<file path="src/rtl/sample_sequencer.sv">
// sample_sequencer: presents stored training vectors to a neuron, one sample
// every HOLD_CYCLES clocks, looping over the active samples for MAX_EPOCHS epochs.
// Ports: clk/rst_n (sync, active-low); wr_* table write port (idle/done only);
//        start/num_samples/pause control; in_vec/expected/sample_strobe/
//        sample_idx/epoch/busy/done registered outputs.
module sample_sequencer #(
  parameter int N_INPUTS    = 32,
  parameter int N_SAMPLES   = 16,
  parameter int HOLD_CYCLES = 4,
  parameter int MAX_EPOCHS  = 1000,
  localparam int IW = (N_SAMPLES > 1) ? $clog2(N_SAMPLES) : 1,
  localparam int HW = (HOLD_CYCLES > 1) ? $clog2(HOLD_CYCLES) : 1
) (
  input  logic                clk,
  input  logic                rst_n,
  input  logic                wr_en,
  input  logic [IW-1:0]       wr_addr,
  input  logic [N_INPUTS-1:0] wr_data,
  input  logic                wr_expected,
  input  logic [IW:0]         num_samples,
  input  logic                start,
  input  logic                pause,
  output logic [N_INPUTS-1:0] in_vec,
  output logic                expected,
  output logic                sample_strobe,
  output logic [IW-1:0]       sample_idx,
  output logic [15:0]         epoch,
  output logic                busy,
  output logic                done
);

  typedef enum logic [1:0] {S_IDLE, S_RUN, S_PAUSED, S_DONE} state_t;

  localparam logic [31:0] MAX_E = MAX_EPOCHS;

  // Sample table: deliberately outside the reset domain so contents survive rst_n.
  logic [N_INPUTS-1:0] tbl_vec_q [N_SAMPLES];
  logic                tbl_exp_q [N_SAMPLES];

  state_t              state_q, state_d;
  logic [HW-1:0]       hold_q, hold_d;
  logic [IW-1:0]       idx_q, idx_d;
  logic [15:0]         epoch_q, epoch_d;
  logic [IW:0]         count_q, count_d;
  logic [N_INPUTS-1:0] vec_q, vec_d;
  logic                exp_q, exp_d;
  logic                strobe_q, strobe_d;
  logic                busy_q, busy_d;
  logic                done_q, done_d;

  logic                start_ok;
  logic                idx_last;
  logic                hold_last;
  logic [15:0]         epoch_inc;
  logic [IW-1:0]       idx_nxt;

  always_ff @(posedge clk) begin
    if (wr_en && (state_q == S_IDLE || state_q == S_DONE)) begin
      tbl_vec_q[wr_addr] <= wr_data;
      tbl_exp_q[wr_addr] <= wr_expected;
    end
  end

  always_comb begin
    start_ok  = start && (num_samples != '0) && (num_samples <= (IW+1)'(N_SAMPLES));
    idx_last  = ({1'b0, idx_q} == (count_q - (IW+1)'(1)));
    hold_last = (hold_q == HW'(HOLD_CYCLES - 1));
    epoch_inc = (epoch_q == 16'hFFFF) ? epoch_q : epoch_q + 16'd1;
    idx_nxt   = idx_q + IW'(1);

    state_d  = state_q;
    hold_d   = hold_q;
    idx_d    = idx_q;
    epoch_d  = epoch_q;
    count_d  = count_q;
    vec_d    = vec_q;
    exp_d    = exp_q;
    strobe_d = 1'b0;

    case (state_q)
      S_IDLE, S_DONE: begin
        // pause is irrelevant here; a valid start always wins.
        if (start_ok) begin
          state_d  = S_RUN;
          count_d  = num_samples;
          idx_d    = '0;
          epoch_d  = '0;
          hold_d   = '0;
          vec_d    = tbl_vec_q[0];
          exp_d    = tbl_exp_q[0];
          strobe_d = 1'b1;
        end
      end
      S_RUN: begin
        if (pause) begin
          // The cycle that sees pause does not advance the hold counter.
          state_d = S_PAUSED;
        end else if (!hold_last) begin
          hold_d = hold_q + HW'(1);
        end else begin
          hold_d = '0;
          if (idx_last) begin
            epoch_d = epoch_inc;
            if ({16'd0, epoch_inc} == MAX_E) begin
              // Finished: idx holds, epoch shows the final count.
              state_d = S_DONE;
              vec_d   = '0;
              exp_d   = 1'b0;
            end else begin
              idx_d    = '0;
              vec_d    = tbl_vec_q[0];
              exp_d    = tbl_exp_q[0];
              strobe_d = 1'b1;
            end
          end else begin
            idx_d    = idx_nxt;
            vec_d    = tbl_vec_q[idx_nxt];
            exp_d    = tbl_exp_q[idx_nxt];
            strobe_d = 1'b1;
          end
        end
      end
      S_PAUSED: begin
        if (!pause) state_d = S_RUN;
      end
      default: state_d = S_IDLE;
    endcase

    busy_d = (state_d == S_RUN) || (state_d == S_PAUSED);
    done_d = (state_d == S_DONE);
  end

  always_ff @(posedge clk) begin
    if (!rst_n) begin
      state_q  <= S_IDLE;
      hold_q   <= '0;
      idx_q    <= '0;
      epoch_q  <= '0;
      count_q  <= '0;
      vec_q    <= '0;
      exp_q    <= 1'b0;
      strobe_q <= 1'b0;
      busy_q   <= 1'b0;
      done_q   <= 1'b0;
    end else begin
      state_q  <= state_d;
      hold_q   <= hold_d;
      idx_q    <= idx_d;
      epoch_q  <= epoch_d;
      count_q  <= count_d;
      vec_q    <= vec_d;
      exp_q    <= exp_d;
      strobe_q <= strobe_d;
      busy_q   <= busy_d;
      done_q   <= done_d;
    end
  end

  assign in_vec        = vec_q;
  assign expected      = exp_q;
  assign sample_strobe = strobe_q;
  assign sample_idx    = idx_q;
  assign epoch         = epoch_q;
  assign busy          = busy_q;
  assign done          = done_q;

endmodule

</file>
<file path="config.mk">
export PLATFORM = asap7
export DESIGN_NAME = sample_sequencer
export DESIGN_NICKNAME = d
export VERILOG_FILES = /design/src/rtl/sample_sequencer.sv
export SDC_FILE = /design/constraint.sdc
export NUM_CORES = 1
export LEC_CHECK = 0
export ABC_AREA = 1
export CORE_MARGIN = 2.5
export CORE_UTILIZATION = 60
export CORNER = WC
export CTS_CLUSTER_SIZE = 30
export DETAILED_ROUTE_END_ITERATION = 7
export DONT_BUFFER_PORTS = 1
export PLACE_DENSITY = 0.88
export SLEW_MARGIN = 20
export SYNTH_ARGS = -nofsm -noshare
export SYNTH_HDL_FRONTEND = slang
export SYNTH_SLANG_ARGS = --single-unit
export TNS_END_PERCENT = 100
</file>
<file path="constraint.sdc">
# times in ps, capacitances in fF
create_clock -name clk -period 1062 [get_ports clk]
set_input_delay 53.1 -clock clk [delete_from_list [all_inputs] [get_ports clk]]
set_output_delay 53.1 -clock clk [all_outputs]
set_load 10 [all_outputs]
</file>
Word-level counts from Yosys, hierarchy flattened

Memory sizes are Yosys's and may differ from the RTL's.
Cells that the tools add are included.

Bits in registers: 65
Bits in latches: 0
Memory bits (writable): 528
ROM bits: 0
Input port bits: 47
Output and inout bits: 56
Logic and storage cells: 89
Memories: 2

Add/sub/neg operators: 4
Multiply operators: 0
Div/mod/pow operators: 0
Order comparisons: 1
Equality and inequality tests: 15
Shift-type cells: 0
Multiplexer cells: 43
Bitwise operators: 0
Reductions and logical operators: 14

Memory list:

| memory    | words | bits a word | read ports | clocked after memory_dff | wr ports | RTL line | text |
|---|---|---|---|---|---|---|---|
| tbl_vec_q | 16    | 32          | 2          | 0                        | 1        | 37       | `logic [N_INPUTS-1:0] tbl_vec_q [N_SAMPLES];` |
| tbl_exp_q | 16    | 1           | 2          | 0                        | 1        | 38       | `logic tbl_exp_q [N_SAMPLES];` |

Operator list:

| operator                                                            | count |
|---|---|
| 32-bit two-way mux                                                  | 5 |
| 16-bit two-way mux                                                  | 5 |
| 32-bit case mux with 2 select lines                                 | 1 |
| 16-bit case mux with 2 select lines                                 | 1 |
| 4-bit two-way mux                                                   | 5 |
| 2-bit two-way mux                                                   | 9 |
| 16-bit by 1-bit adder with 16-bit output (second input constant)    | 1 |
| 16-bit by 10-bit == test with 1-bit output (second input constant)  | 1 |
| 16-bit == test (second input constant)                              | 1 |
| 1-bit two-way mux                                                   | 12 |
| 2-bit == test (second input constant)                               | 5 |
| 5-bit AND reduction                                                 | 2 |
| 2-bit inequality test (second input constant)                       | 4 |
| 4-bit case mux with 2 select lines                                  | 1 |
| 2-bit case mux with 3 select lines                                  | 1 |
| 4-bit by 5-bit == test with 1-bit output                            | 1 |
| 5-bit <= comparator (second input constant)                         | 1 |
| 5-bit nonzero test                                                  | 1 |
| 5-bit by 1-bit subtractor with 5-bit output (second input constant) | 1 |
| 4-bit by 1-bit adder with 4-bit output (second input constant)      | 1 |
| 2-bit by 1-bit == test with 1-bit output (second input constant)    | 2 |
| 1-bit case mux with 2 select lines                                  | 2 |
| 2-bit case mux with 2 select lines                                  | 1 |
| 4-bit AND reduction                                                 | 1 |
| 9 further kinds                                                     | 12 |

Longest topological paths before layout

Gate-level depths: netlist of run 1.

Word-level depth: 10
Gate-level depth with buffers: 15
Depth with buffers taken out: 13

Least setup slack after synthesis of run 1

OpenSTA, ideal clock, no wires.

Path type: register to register
Start: register epoch_q[2] (netlist: epoch[2])
End: register vec_q[0] (netlist: in_vec[0])
Library setup time: 30.0 ps
Arrival: 486.9 ps
Data required time: 1032.0 ps
Path slack: 545.1 ps
Stages on the path, launching flop included: 12
Buffers on the path: 1
Clock period less this slack: 516.9 ps
Path through: DFFHQNx1 -> INVx2 -> NAND2x2 -> NOR2x1 -> XOR2x2 -> AND2x2 -> NAND2x1 -> NOR2x1 -> NAND2x2 -> BUFx4 -> OAI21x1 -> AOI21x1

Cells in the longest elaborated chain, start to end: 8
Elaborated cells on any way between the ends: 9
Those cells by class: 1 x add/sub; 2 x eq/ne; 6 x mux

RTL lines:

| item                                                                       | RTL line | text |
|---|---|---|
| from (decl)                                                                | 43       | `logic [15:0] epoch_q, epoch_d;` |
| from (signal assigned)                                                     | 149      | `epoch_q <= epoch_d;` |
| 16-bit by 1-bit adder with 16-bit output or 16-bit == test (tied branches) | 68       | `epoch_inc = (epoch_q == 16'hFFFF) ? epoch_q : epoch_q + 16'd1;` |
| 16-bit two-way mux *                                                       | 68       |  |
| 16-bit by 10-bit == test with 1-bit output *                               | 104      | `if ({16'd0, epoch_inc} == MAX_E) begin` |
| 32-bit two-way mux *                                                       | 104      |  |
| 32-bit two-way mux *                                                       | 102      | `if (idx_last) begin` |
| 32-bit two-way mux *                                                       | 98       | `end else if (!hold_last) begin` |
| 32-bit two-way mux *                                                       | 95       | `if (pause) begin` |
| 32-bit case mux with 2 select lines *                                      | 80       | `case (state_q)` |
| to (signal assigned)                                                       | 151      | `vec_q <= vec_d;` |
| to (decl)                                                                  | 45       | `logic [N_INPUTS-1:0] vec_q, vec_d;` |

Mark *: on every way between the ends. The rest lies on a longest branch, timed or not. The select of a mux whose other input is x is not followed.
A chain may end at the register's enable or synchronous reset.

Worst setup path in the final report of run 1

Start: register idx_q[1] (netlist: sample_idx[1])
End: register vec_q[28] (netlist: in_vec[28])

Cells in the longest elaborated chain, start to end: 6
Elaborated cells on any way between the ends: 7
Those cells by class: 1 x add/sub; 1 x eq/ne; 4 x mux; 1 x memory

RTL lines:

| item                                   | RTL line | text |
|---|---|---|
| from (decl)                            | 42       | `logic [IW-1:0] idx_q, idx_d;` |
| from (signal assigned)                 | 148      | `idx_q <= idx_d;` |
| 4-bit by 1-bit adder with 4-bit output | 69       | `idx_nxt = idx_q + IW'(1);` |
| memory read 16 x 32 bit                | --       |  |
| 32-bit two-way mux *                   | 102      |  |
| 32-bit two-way mux *                   | 98       |  |
| 32-bit two-way mux *                   | 95       |  |
| 32-bit case mux with 2 select lines *  | 80       |  |

Marks and branches as above.

==> flow_summary.toml, run 1 <==
[run]
max_cap_violations = 0

[timing]
finalSetupTns_ps = 0
finalWorstSetupSlack_ps = 227.3
tightestPinTransition_ps = 314.2
setup_viol = 0
rsz0062_at_grt = "false"
min_period_ps = 834.7
timing_hold_violations_final = 0
finalCritPeriodShare = 0.7859
relSlewSlack = 0.01823
fin_skew_ps = 18.64
max_freq_mhz = 1198
report.final.slew_viol_count = 0

[worst_hold_path]
worstHoldStart = "wr_data[2]"
min_path_type = "input port to register"
min_path_cells = 3
whs_endpoint = "tbl_vec_q[4][2]$_DFFE_PP_"

[floorplan]
core-area_um2 = 677.4
initial_core_util = 0.6069
die_w_um = 31.18
rows = 96
num_io_pins = 103
dieHeight_um = 31.18
dieArea_um2 = 971.9

[synthesis]
synth_seq_cells = 593
synthArstFlopShare = 0
avgSynthCellArea_um2 = 0.1305
synthFlopType = "DFFHQNx1"
syn-num-nets = 3198
synth_cell_type_count = 37
synth_area_um2 = 411.1
syn-instance-count = 3151
ys_warn_count = 1
ys_seq_area_frac = 0.4206

[clock_network]
cts_resized = 0
cts_max_level = 1
cts_made_buffers = 31
insertion_delay_ps = 151
root_buffer = "BUFx8"
hold_buffers = 177
cts_setup_buffers = 0
cts_sinks = 593
clk_pin_slew_ps = 32
tritoncts = "built"
clockBufferDepth = 3

[pwr]
leakagePower_uw = 4.777
ir_worst_vdd_uv = 2356
powerDensity_mw_per_mm2 = 4279

[critical_path]
critPathCaptureType = "register"
rrSetupSlack_ps = 227
crit_chain = "AND2x2, NOR2x1, INVx4, BUFx6f, NOR2x1, OR4x1, NAND3x1, NAND2x1, AOI21x1, AOI21x1"
rr_endpoint = "in_vec[28]$_SDFFE_PN0P_"
path_buf_inv = 2
r2r_cells = 10
path_class = "register to register"
slowest_delay_ps = 151
rr_startpoint = "sample_idx[1]$_SDFFE_PN0P_"
worstPathArrival_ps = 965
required_ps = 1192
crit_path_start_kind = "register"
crit_fanout = 37
cp_top_family = "simple AND/OR/NAND/NOR gates"
slowest_stage = "DFFHQNx2"

[global_route]
grt_pass1_vias = 26330
grt_pass1_wl_um = 14540
grt_max_degree = 84
overflow = 0
track_usage = 0.1147

[final_layout]
utilization = 0.6345
antenna_cells = 0
syn_to_final_growth_pct = 4.550
fin_cells = 3400
drive_above_1_share = 0.1690
final_nets = 3182
nFillCells = 2832

[place]
dpl.cell_count = 3158
port_buffers = 0
dp_hpwl_um = 5645
place_ws_ps = 264.3
place.gp.congestion = 0.5687

[detailed_routing]
drt_iter0_drc = 677
wirelength_um = 9638
wire_per_inst_um = 2.835
wl_m4_um = 1650
vias = 28830
first_pass_iters = 4
drc = 0
topRoutingLayerUsed = "M6"
wl_m2_um = 3092
antenna_left = 0
viasPerCell = 8.479
wl_m3_um = 4716

[status]
status = "finished clean"
## cell usage in the layout (no fill, tap or decap), drive strengths merged
| cell | Yosys | final |
|---|---|---|
| AND2 | 19 | 19 |
| AOI21 | 112 | 112 |
| BUF | 282 | 276 |
| OR4 | 19 | 19 |
| OAI21 | 95 | 95 |
| OA211 | 11 | 11 |
| NOR3 | 4 | 4 |
| NOR2 | 688 | 688 |
| AND3 | 87 | 87 |
| OA21 | 87 | 87 |
| AO22 | 98 | 98 |
| OA22 | 73 | 73 |
| NAND3 | 12 | 12 |
| AO221 | 3 | 3 |
| CKINVDC | 0 | 2 |
| OAI22 | 29 | 29 |
| INV | 152 | 164 |
| AOI211 | 8 | 8 |
| NAND2 | 74 | 74 |
| XOR2 | 9 | 9 |
| OR3 | 31 | 31 |
| DFFHQN | 593 | 593 |
| XNOR2 | 1 | 1 |
| AO21 | 644 | 644 |
| AOI22 | 18 | 18 |
| OR2 | 2 | 2 |
## state kept, by name, summed over array words and instances (netlist names)
signal         count
sample_idx         4
count_q            5
expected           1
epoch             16
sample_strobe      1
state_q            2
hold_q             2
in_vec            32
tbl_vec_q        512
done               1
tbl_exp_q         16
busy               1
## stage by stage
step / area (um2) / hold slack [ps] / total power, uW
5_1_grt: 429.8 / 1.119 / 1882
2_1_floorplan: 411.1 / 59.45 / 1399
6_report: 429.8 / 3.782 / 1839
3_3_place_gp: 400.8 / 56.97 / 1428
3_5_place_dp: 401.3 / 59.32 / 1443
4_1_cts: 427.9 / 0.02061 / 1828
## per-layer routing
metal	track usage	vias to the layer above
M6	0	0
M1	-	10600
M7	0	-
M2	0.2644	15540
M5	0.01447	4
M3	0.2419	2485
M4	0.03382	198
## worst reg2reg max path, stage delays in order, from the launching register on
cell      delay [ps]
DFFHQNx2         151
AND2x2           118
NOR2x1           131
INVx4            123
BUFx6f            86
NOR2x1            52
OR4x1             62
NAND3x1           30
NAND2x1           22
AOI21x1           22
AOI21x1           21
## where the power goes
part / leakage [uW] / internal (uW) / total [uW] / switching [uW]
sequential: 1.83 / 809 / 939 / 128
combinational: 2.67 / 285 / 524 / 236
clock: 0.280 / 194 / 375 / 181
## cell families after synthesis
kind of cell    Yosys count  synth area share
compound gates         1178            0.2988
buf+inv                 434           0.07061
flops                   593            0.4206
simple gates            936            0.2061
xor+xnor                 10          0.003901
## how the worst max path moves through the flow
stage | depth (start not counted) | slack [ps] | from | endpoint
after floorplan | 11 | 545 | epoch[2]$_SDFFE_PN0P_ | in_vec[0]$_SDFFE_PN0P_
after CTS | 10 | 250 | sample_idx[1]$_SDFFE_PN0P_ | in_vec[28]$_SDFFE_PN0P_
after detailed placement | 10 | 264 | sample_idx[1]$_SDFFE_PN0P_ | in_vec[28]$_SDFFE_PN0P_
after global placement | 10 | 264 | sample_idx[1]$_SDFFE_PN0P_ | in_vec[28]$_SDFFE_PN0P_
final | 10 | 227 | sample_idx[1]$_SDFFE_PN0P_ | in_vec[28]$_SDFFE_PN0P_
after global routing | 10 | 212 | sample_idx[1]$_SDFFE_PN0P_ | in_vec[28]$_SDFFE_PN0P_
## synthesized netlist by cell type (19+ instances only)
cell type,instances,area [um2]
NAND2x1,66,5.774
OA21x2,87,8.879
AO22x1,98,12.86
BUFx2,223,16.26
AND3x1,85,7.436
OR4x1,19,1.939
OAI21x1,95,11.08
BUFx3,48,4.199
NOR2x1,677,59.22
INVx1,145,6.342
OR3x1,31,2.712
DFFHQNx1,593,172.9
AND2x2,19,1.662
AO21x1,644,56.34
OA22x2,73,10.64
AOI21x1,112,13.06
OAI22x1,29,4.228
## cell type report
class                           instances  area (um2)  share of cell area
Clock inverter                         14       1.618            0.003765
Inverter                              152       7.028             0.01635
Multi-Input combinational cell       2124       209.2              0.4866
Sequential cell                       593       173.0              0.4024
Clock buffer                           43       12.04             0.02802
Timing Repair Buffer                  233       19.96             0.04644
Tap cell                              241       7.028             0.01635
Note: power is estimated with default switching activity, not from simulation.
==> run 2, diff against run 1 <==
--- a/config.mk
+++ b/config.mk
@@ -5,7 +5,7 @@
 export SDC_FILE = /design/constraint.sdc
 export NUM_CORES = 1
 export LEC_CHECK = 0
-export ABC_AREA = 1
+export ABC_AREA = 0
 export CORE_MARGIN = 2.5
 export CORE_UTILIZATION = 60
 export CORNER = WC
==> constraint.sdc (replaced) <==
# times in ps, capacitances in fF
create_clock -name clk -period 770 [get_ports clk]
set_input_delay 38.5 -clock clk [delete_from_list [all_inputs] [get_ports clk]]
set_output_delay 38.5 -clock clk [all_outputs]
set_load 10 [all_outputs]
==> run 2 against run 1 <==
Clock power increased by 31%. Routed wire length decreased by 0.44%. Sequential power increased by 38%. Hold slack improved by 2.9 ps. Highest routed layer unchanged. Critical path type unchanged. Register-to-register slack got worse by 160 ps. Worst setup slack got worse by 160 ps. Non-clock buffer count increased by 65. Global-route usage increased by 0.10 points. Clock skew decreased by 1.5 ps. Flip-flop and latch count unchanged. Cell count about the same.
==> flow_summary.toml, run 2 <==
[synthesis]
synth_commonest_cells = "AO21x1, DFFHQNx1, NOR2x1"
synth_cell_type_count = 35
ys_warn_count = 1
syn-num-nets = 3145
synthXorXnorAreaFrac = 0.004424
yosysTopAreaCell = "DFFHQNx1"
synth_seq_cells = 593
avgSynthCellArea_um2 = 0.1287
syn-instance-count = 3098
synth_compound_area_frac = 0.2889
synthArstFlopShare = 0
synth_area_um2 = 398.8
synthFlopType = "DFFHQNx1"
synthAdderAreaFrac = 0
yosys.cell_count.top_type = "AO21x1"
ys_seq_area_frac = 0.4336
synth_simple_gate_area_share = 0.2009
synth_comb_area_leader = "compound AO/OA/AOI/OAI gates"
synth_top_area_frac = 0.4336
synth_top_cells_by_area = "DFFHQNx1, AO21x1, NOR2x1, BUFx2, OA21x2"

[floorplan]
dieHeight_um = 30.78
die_w_um = 30.78
initial_core_util = 0.6113
num_io_pins = 103
rows = 94
dieArea_um2 = 947.4
core-area_um2 = 652.4

[timing]
finalSetupTns_ps = 0
rsz0062_at_grt = "false"
finalCritPeriodShare = 0.9177
tightestPinTransition_ps = 247.5
min_period_ps = 706.6
hold_slack_ps = 6.711
max_freq_mhz = 1415
fin_skew_ps = 17.11
timing_hold_violations_final = 0
report.final.slew_viol_count = 0
relSlewSlack = 0.2265
setup_viol = 0

[clock_network]
clockBufferDepth = 3
insertion_delay_ps = 151
root_buffer = "BUFx8"
tritoncts = "built"
clk_pin_slew_ps = 26
cts_max_level = 1
cts_sinks = 593
cts_made_buffers = 30

[final_layout]
max_flop_register = "tbl_vec_q"
drive_above_1_share = 0.2329
antenna_cells = 0
largest_reg_flops = 512
final_common_cell = "AO21x1"
fin_cells = 3401
syn_to_final_growth_pct = 5.758
layout_common_cells = "AO21x1, DFFHQNx1, NOR2x1, BUFx2, INVx1"
nFillCells = 2641
final_nets = 3188
utilization = 0.6465

[place]
dp_hpwl_um = 5713
dpl.cell_count = 3114
place.gp.congestion = 0.5812
port_buffers = 0

[critical_path]
rr_endpoint = "busy$_SDFF_PN0_"
rr_startpoint = "epoch[0]$_SDFFE_PN0P_"
worstPathArrival_ps = 847
r2r_cells = 7
crit_fanout = 10
required_ps = 910
crit_path_start_kind = "register"
rrSetupSlack_ps = 63
path_class = "register to register"
critPathCaptureType = "register"

[worst_hold_path]
whs_endpoint = "tbl_vec_q[12][1]$_DFFE_PP_"
worstHoldStart = "wr_data[1]"
min_path_cells = 5
min_path_type = "input port to register"

[global_route]
grt_pass1_wl_um = 14440
overflow = 0
grt_pass1_vias = 25990
track_usage = 0.1157
grt_max_degree = 111

[detailed_routing]
first_pass_iters = 4
drt_iter0_drc = 681
wire_per_inst_um = 2.822
wirelength_um = 9596
vias = 28860
antenna_left = 0
viasPerCell = 8.486
drc = 0

[pwr]
leakagePower_uw = 4.904
ir_worst_vdd_uv = 2981
finalPower_uw = 2427
powerDensity_mw_per_mm2 = 5755

[run]
max_cap_violations = 0

[status]
status = "finished clean"
==> run 2: changes by cell type in the layout (fill, tap and decap cells not counted), moves of 49 or more <==
cell	change
NOR2x1	-141
AO22x1	-82
AOI21x1	-74
OR2x2	+67
OA21x2	+65
AO32x1	+57
OA22x2	-51
OAI21x1	-49
==> run 2: worst max-delay path by stage <==
stage / startpoint / to / slack (ps)
final: epoch[0]$_SDFFE_PN0P_ / busy$_SDFF_PN0_ / 63
after CTS: epoch[0]$_SDFFE_PN0P_ / in_vec[27]$_SDFFE_PN0P_ / 78
after global placement: epoch[0]$_SDFFE_PN0P_ / busy$_SDFF_PN0_ / 100
after detailed placement: epoch[0]$_SDFFE_PN0P_ / busy$_SDFF_PN0_ / 86
after floorplan: epoch[1]$_SDFFE_PN0P_ / busy$_SDFF_PN0_ / 141
after global routing: epoch[0]$_SDFFE_PN0P_ / busy$_SDFF_PN0_ / 56
==> run 2: what timing repair did <==
item | in CTS | in global routing
setup buffers | 0 | 0
hold buffers | 224 | 1
hold endpoints to repair | 593 | 1
==> run 2: metal layers <==
layer | share of wire | up-vias | global-route usage | routed length (um)
M7 | 0 | - | 0 | 0
M6 | 0.00010 | 0 | 0 | 1
M5 | 0.018 | 4 | 0.01558 | 175
M4 | 0.18 | 217 | 0.03599 | 1687
M3 | 0.50 | 2670 | 0.2483 | 4805
M2 | 0.30 | 15340 | 0.2577 | 2925
M1 | - | 10630 | - | -
==> run 2: where the power goes <==
part,internal (uW),switching (uW),leakage [uW]
Clock,249,241,0.256
Combinational,380,253,2.82
Sequential,1130,174,1.83
Total,1750,668,4.90
==> run 2: area by class of cell <==
class / count / area (um2) / area share
Clock buffer: 47 / 11.59 / 0.02748
Clock inverter: 9 / 0.6998 / 0.001659
Inverter: 175 / 7.742 / 0.01836
Multi-Input combinational cell: 2043 / 197.1 / 0.4672
Sequential cell: 593 / 173.0 / 0.4102
Tap cell: 236 / 6.882 / 0.01632
Timing Repair Buffer: 298 / 24.79 / 0.05877
==> run 2: kinds of logic after synthesis <==
| family | after synthesis |
|---|---|
| AO/OA/AOI/OAI | 1133 |
| XOR/XNOR | 11 |
| AND/OR/NAND/NOR | 899 |
| buffers and inverters | 462 |
| flip-flops | 593 |
==> run 2: worst max-delay path, cell delays in order, from the launching register on <==
cell and delay (ps):
DFFHQNx1 116, OR5x1 108, OR4x1 113, OR4x1 84
OA21x2 39, OR5x1 112, OA211x2 70, OA221x2 50
==> run 2: metrics by stage <==
stage / cell area (um2) / setup slack [ps]
after global placement: 391.6 / 99.52
after floorplan: 398.8 / 140.8
after CTS: 420.5 / 78.00
after detailed placement: 391.8 / 85.82
final: 421.8 / 63.40
after global routing: 421.8 / 55.65
==> run 3, diff against run 2 <==
--- a/config.mk
+++ b/config.mk
@@ -5,14 +5,15 @@
 export SDC_FILE = /design/constraint.sdc
 export NUM_CORES = 1
 export LEC_CHECK = 0
-export ABC_AREA = 0
 export CORE_MARGIN = 2.5
 export CORE_UTILIZATION = 60
 export CORNER = WC
 export CTS_CLUSTER_SIZE = 30
 export DETAILED_ROUTE_END_ITERATION = 7
 export DONT_BUFFER_PORTS = 1
+export GPL_TIMING_DRIVEN = 0
 export PLACE_DENSITY = 0.88
+export RECOVER_POWER = 25
 export SLEW_MARGIN = 20
 export SYNTH_ARGS = -nofsm -noshare
 export SYNTH_HDL_FRONTEND = slang
==> run 3 against run 2 <==
Clock skew rose by 0.59 ps. Global-route usage rose by 2.5 points. Core utilization rose by 2.1 points. Hold slack got worse by 0.41 ps. Critical path depth rose by 5. Worst setup slack improved by 5.1 ps. Highest routed layer is now M7. Largest cell class unchanged. First-iteration DRC count rose by 23%. Combinational power rose by 4.9%. Register-to-register slack improved by 5 ps.
==> flow_summary.toml, run 3 (synthesis gave the netlist of run 2 again) <==
[final_layout]
final_nets = 3398
syn_to_final_growth_pct = 9.126
final_common_cell = "AO21x1"
drive_above_1_share = 0.2784
layout_common_cells = "AO21x1, DFFHQNx1, NOR2x1, BUFx2, INVx1"
antenna_cells = 0
utilization = 0.6671
largest_reg_flops = 512
max_flop_register = "tbl_vec_q"

[timing]
min_period_ps = 701.5
relSlewSlack = 0.3870
fin_skew_ps = 17.70
report.final.slew_viol_count = 0
finalCritPeriodShare = 0.9111
finalSetupTns_ps = 0
timing_hold_violations_final = 0
setup_viol = 0
rsz0062_at_grt = "false"
max_freq_mhz = 1425
tightestPinTransition_ps = 196.2

[clock_network]
clk_pin_slew_ps = 27
cts_resized = 0
insertion_delay_ps = 153
cts_made_buffers = 30
cts_sinks = 593
cts_max_level = 1
cts_setup_buffers = 0
clockBufferDepth = 3
root_buffer = "BUFx8"
tritoncts = "built"
hold_buffers = 220

[critical_path]
rrSetupSlack_ps = 68
path_class = "register to register"
worstPathArrival_ps = 847
crit_path_start_kind = "register"
crit_fanout = 10
required_ps = 916
critPathCaptureType = "register"

[place]
port_buffers = 0
place.gp.congestion = 0.6835
dp_hpwl_um = 8806

[floorplan]
num_io_pins = 103
dieArea_um2 = 947.4
initial_core_util = 0.6113
dieHeight_um = 30.78
rows = 94
core-area_um2 = 652.4
die_w_um = 30.78

[detailed_routing]
viasPerCell = 8.672
antenna_left = 0
drc = 0
first_pass_iters = 4
wire_per_inst_um = 3.255
vias = 31300
drt_iter0_drc = 838
wirelength_um = 11750

[global_route]
grt_pass1_vias = 27530
busiest_layer = "M3"
grt_pass1_wl_um = 16760
track_usage = 0.1410
grt_util_m2 = 0.2860
grtUsagem3 = 0.2958
grt_max_degree = 27
m4_usage = 0.06411
overflow = 0

[pwr]
power.switching_uw = 702.0
intPower_uw = 1791
leakagePower_uw = 5.125
powerDensity_mw_per_mm2 = 5740
pwr-share-comb = 0.267
power.share.switching = 0.2810
pwr-share-seq = 0.522
p_clk_frac = 0.211
ir_worst_vdd_uv = 3113

[run]
max_cap_violations = 0

[status]
status = "finished clean"

[worst_hold_path]
min_path_type = "input port to register"
[run 3: worst paths after layout]
kind | from | endpoint | cells past startpoint
min reg2reg | epoch[2]$_SDFFE_PN0P_ | epoch[2]$_SDFFE_PN0P_ | 1
min | wr_expected | tbl_exp_q[0]$_DFFE_PP_ | 4
max reg2reg | epoch[0]$_SDFFE_PN0P_ | busy$_SDFF_PN0_ | 12
max | epoch[0]$_SDFFE_PN0P_ | busy$_SDFF_PN0_ | 12
[run 3: critical path, cell delays in order (launching register included)]
cell      delay [ps]
DFFHQNx1          77
BUFx2             50
OR5x1             64
BUFx3             41
OR4x1             66
BUFx6f            37
OR4x1             73
OA21x2            39
OR5x1             78
BUFx6f            37
OA211x2           52
OA221x2           50
BUFx2             29
[run 3: area by class of cell]
| class | instances | area (um2) |
|---|---|---|
| clock buffer | 44 | 12.31 |
| multi-input combinational | 2043 | 197.1 |
| inverter | 175 | 7.655 |
| fill | 2823 | 217.2 |
| tap | 236 | 6.882 |
| sequential | 593 | 172.9 |
| timing repair buffer | 221 | 16.11 |
| buffer | 287 | 21.08 |
| clock inverter | 10 | 1.166 |
[run 3: metal layers]
layer	routed length [um]	up-vias
M7	3	-
M6	39	3
M5	500	23
M4	2293	387
M3	5718	3333
M2	3193	16510
M1	-	11050
[run 3: power groups by stage]
| stage | logic, uW | clock network, uW | registers, uW |
|---|---|---|---|
| floorplan | 552 | 0 | 1300 |
| global placement | 593 | 0 | 1320 |
| detailed placement | 605 | 0 | 1320 |
| CTS | 653 | 517 | 1300 |
| global route | 691 | 538 | 1310 |
| finish | 667 | 526 | 1300 |
[run 3: stage by stage]
step	setup WS, ps	cell area [um2]	power [uW]	hold WS [ps]	instances
global placement	119.1	405.7	1909	52.13	3334
floorplan	140.8	398.8	1851	51.23	3098
finish	68.45	435.2	2498	6.300	3609
CTS	77.68	435.2	2470	0.2625	3608
global route	61.62	435.2	2542	3.285	3609
detailed placement	109.5	405.7	1927	52.29	3334
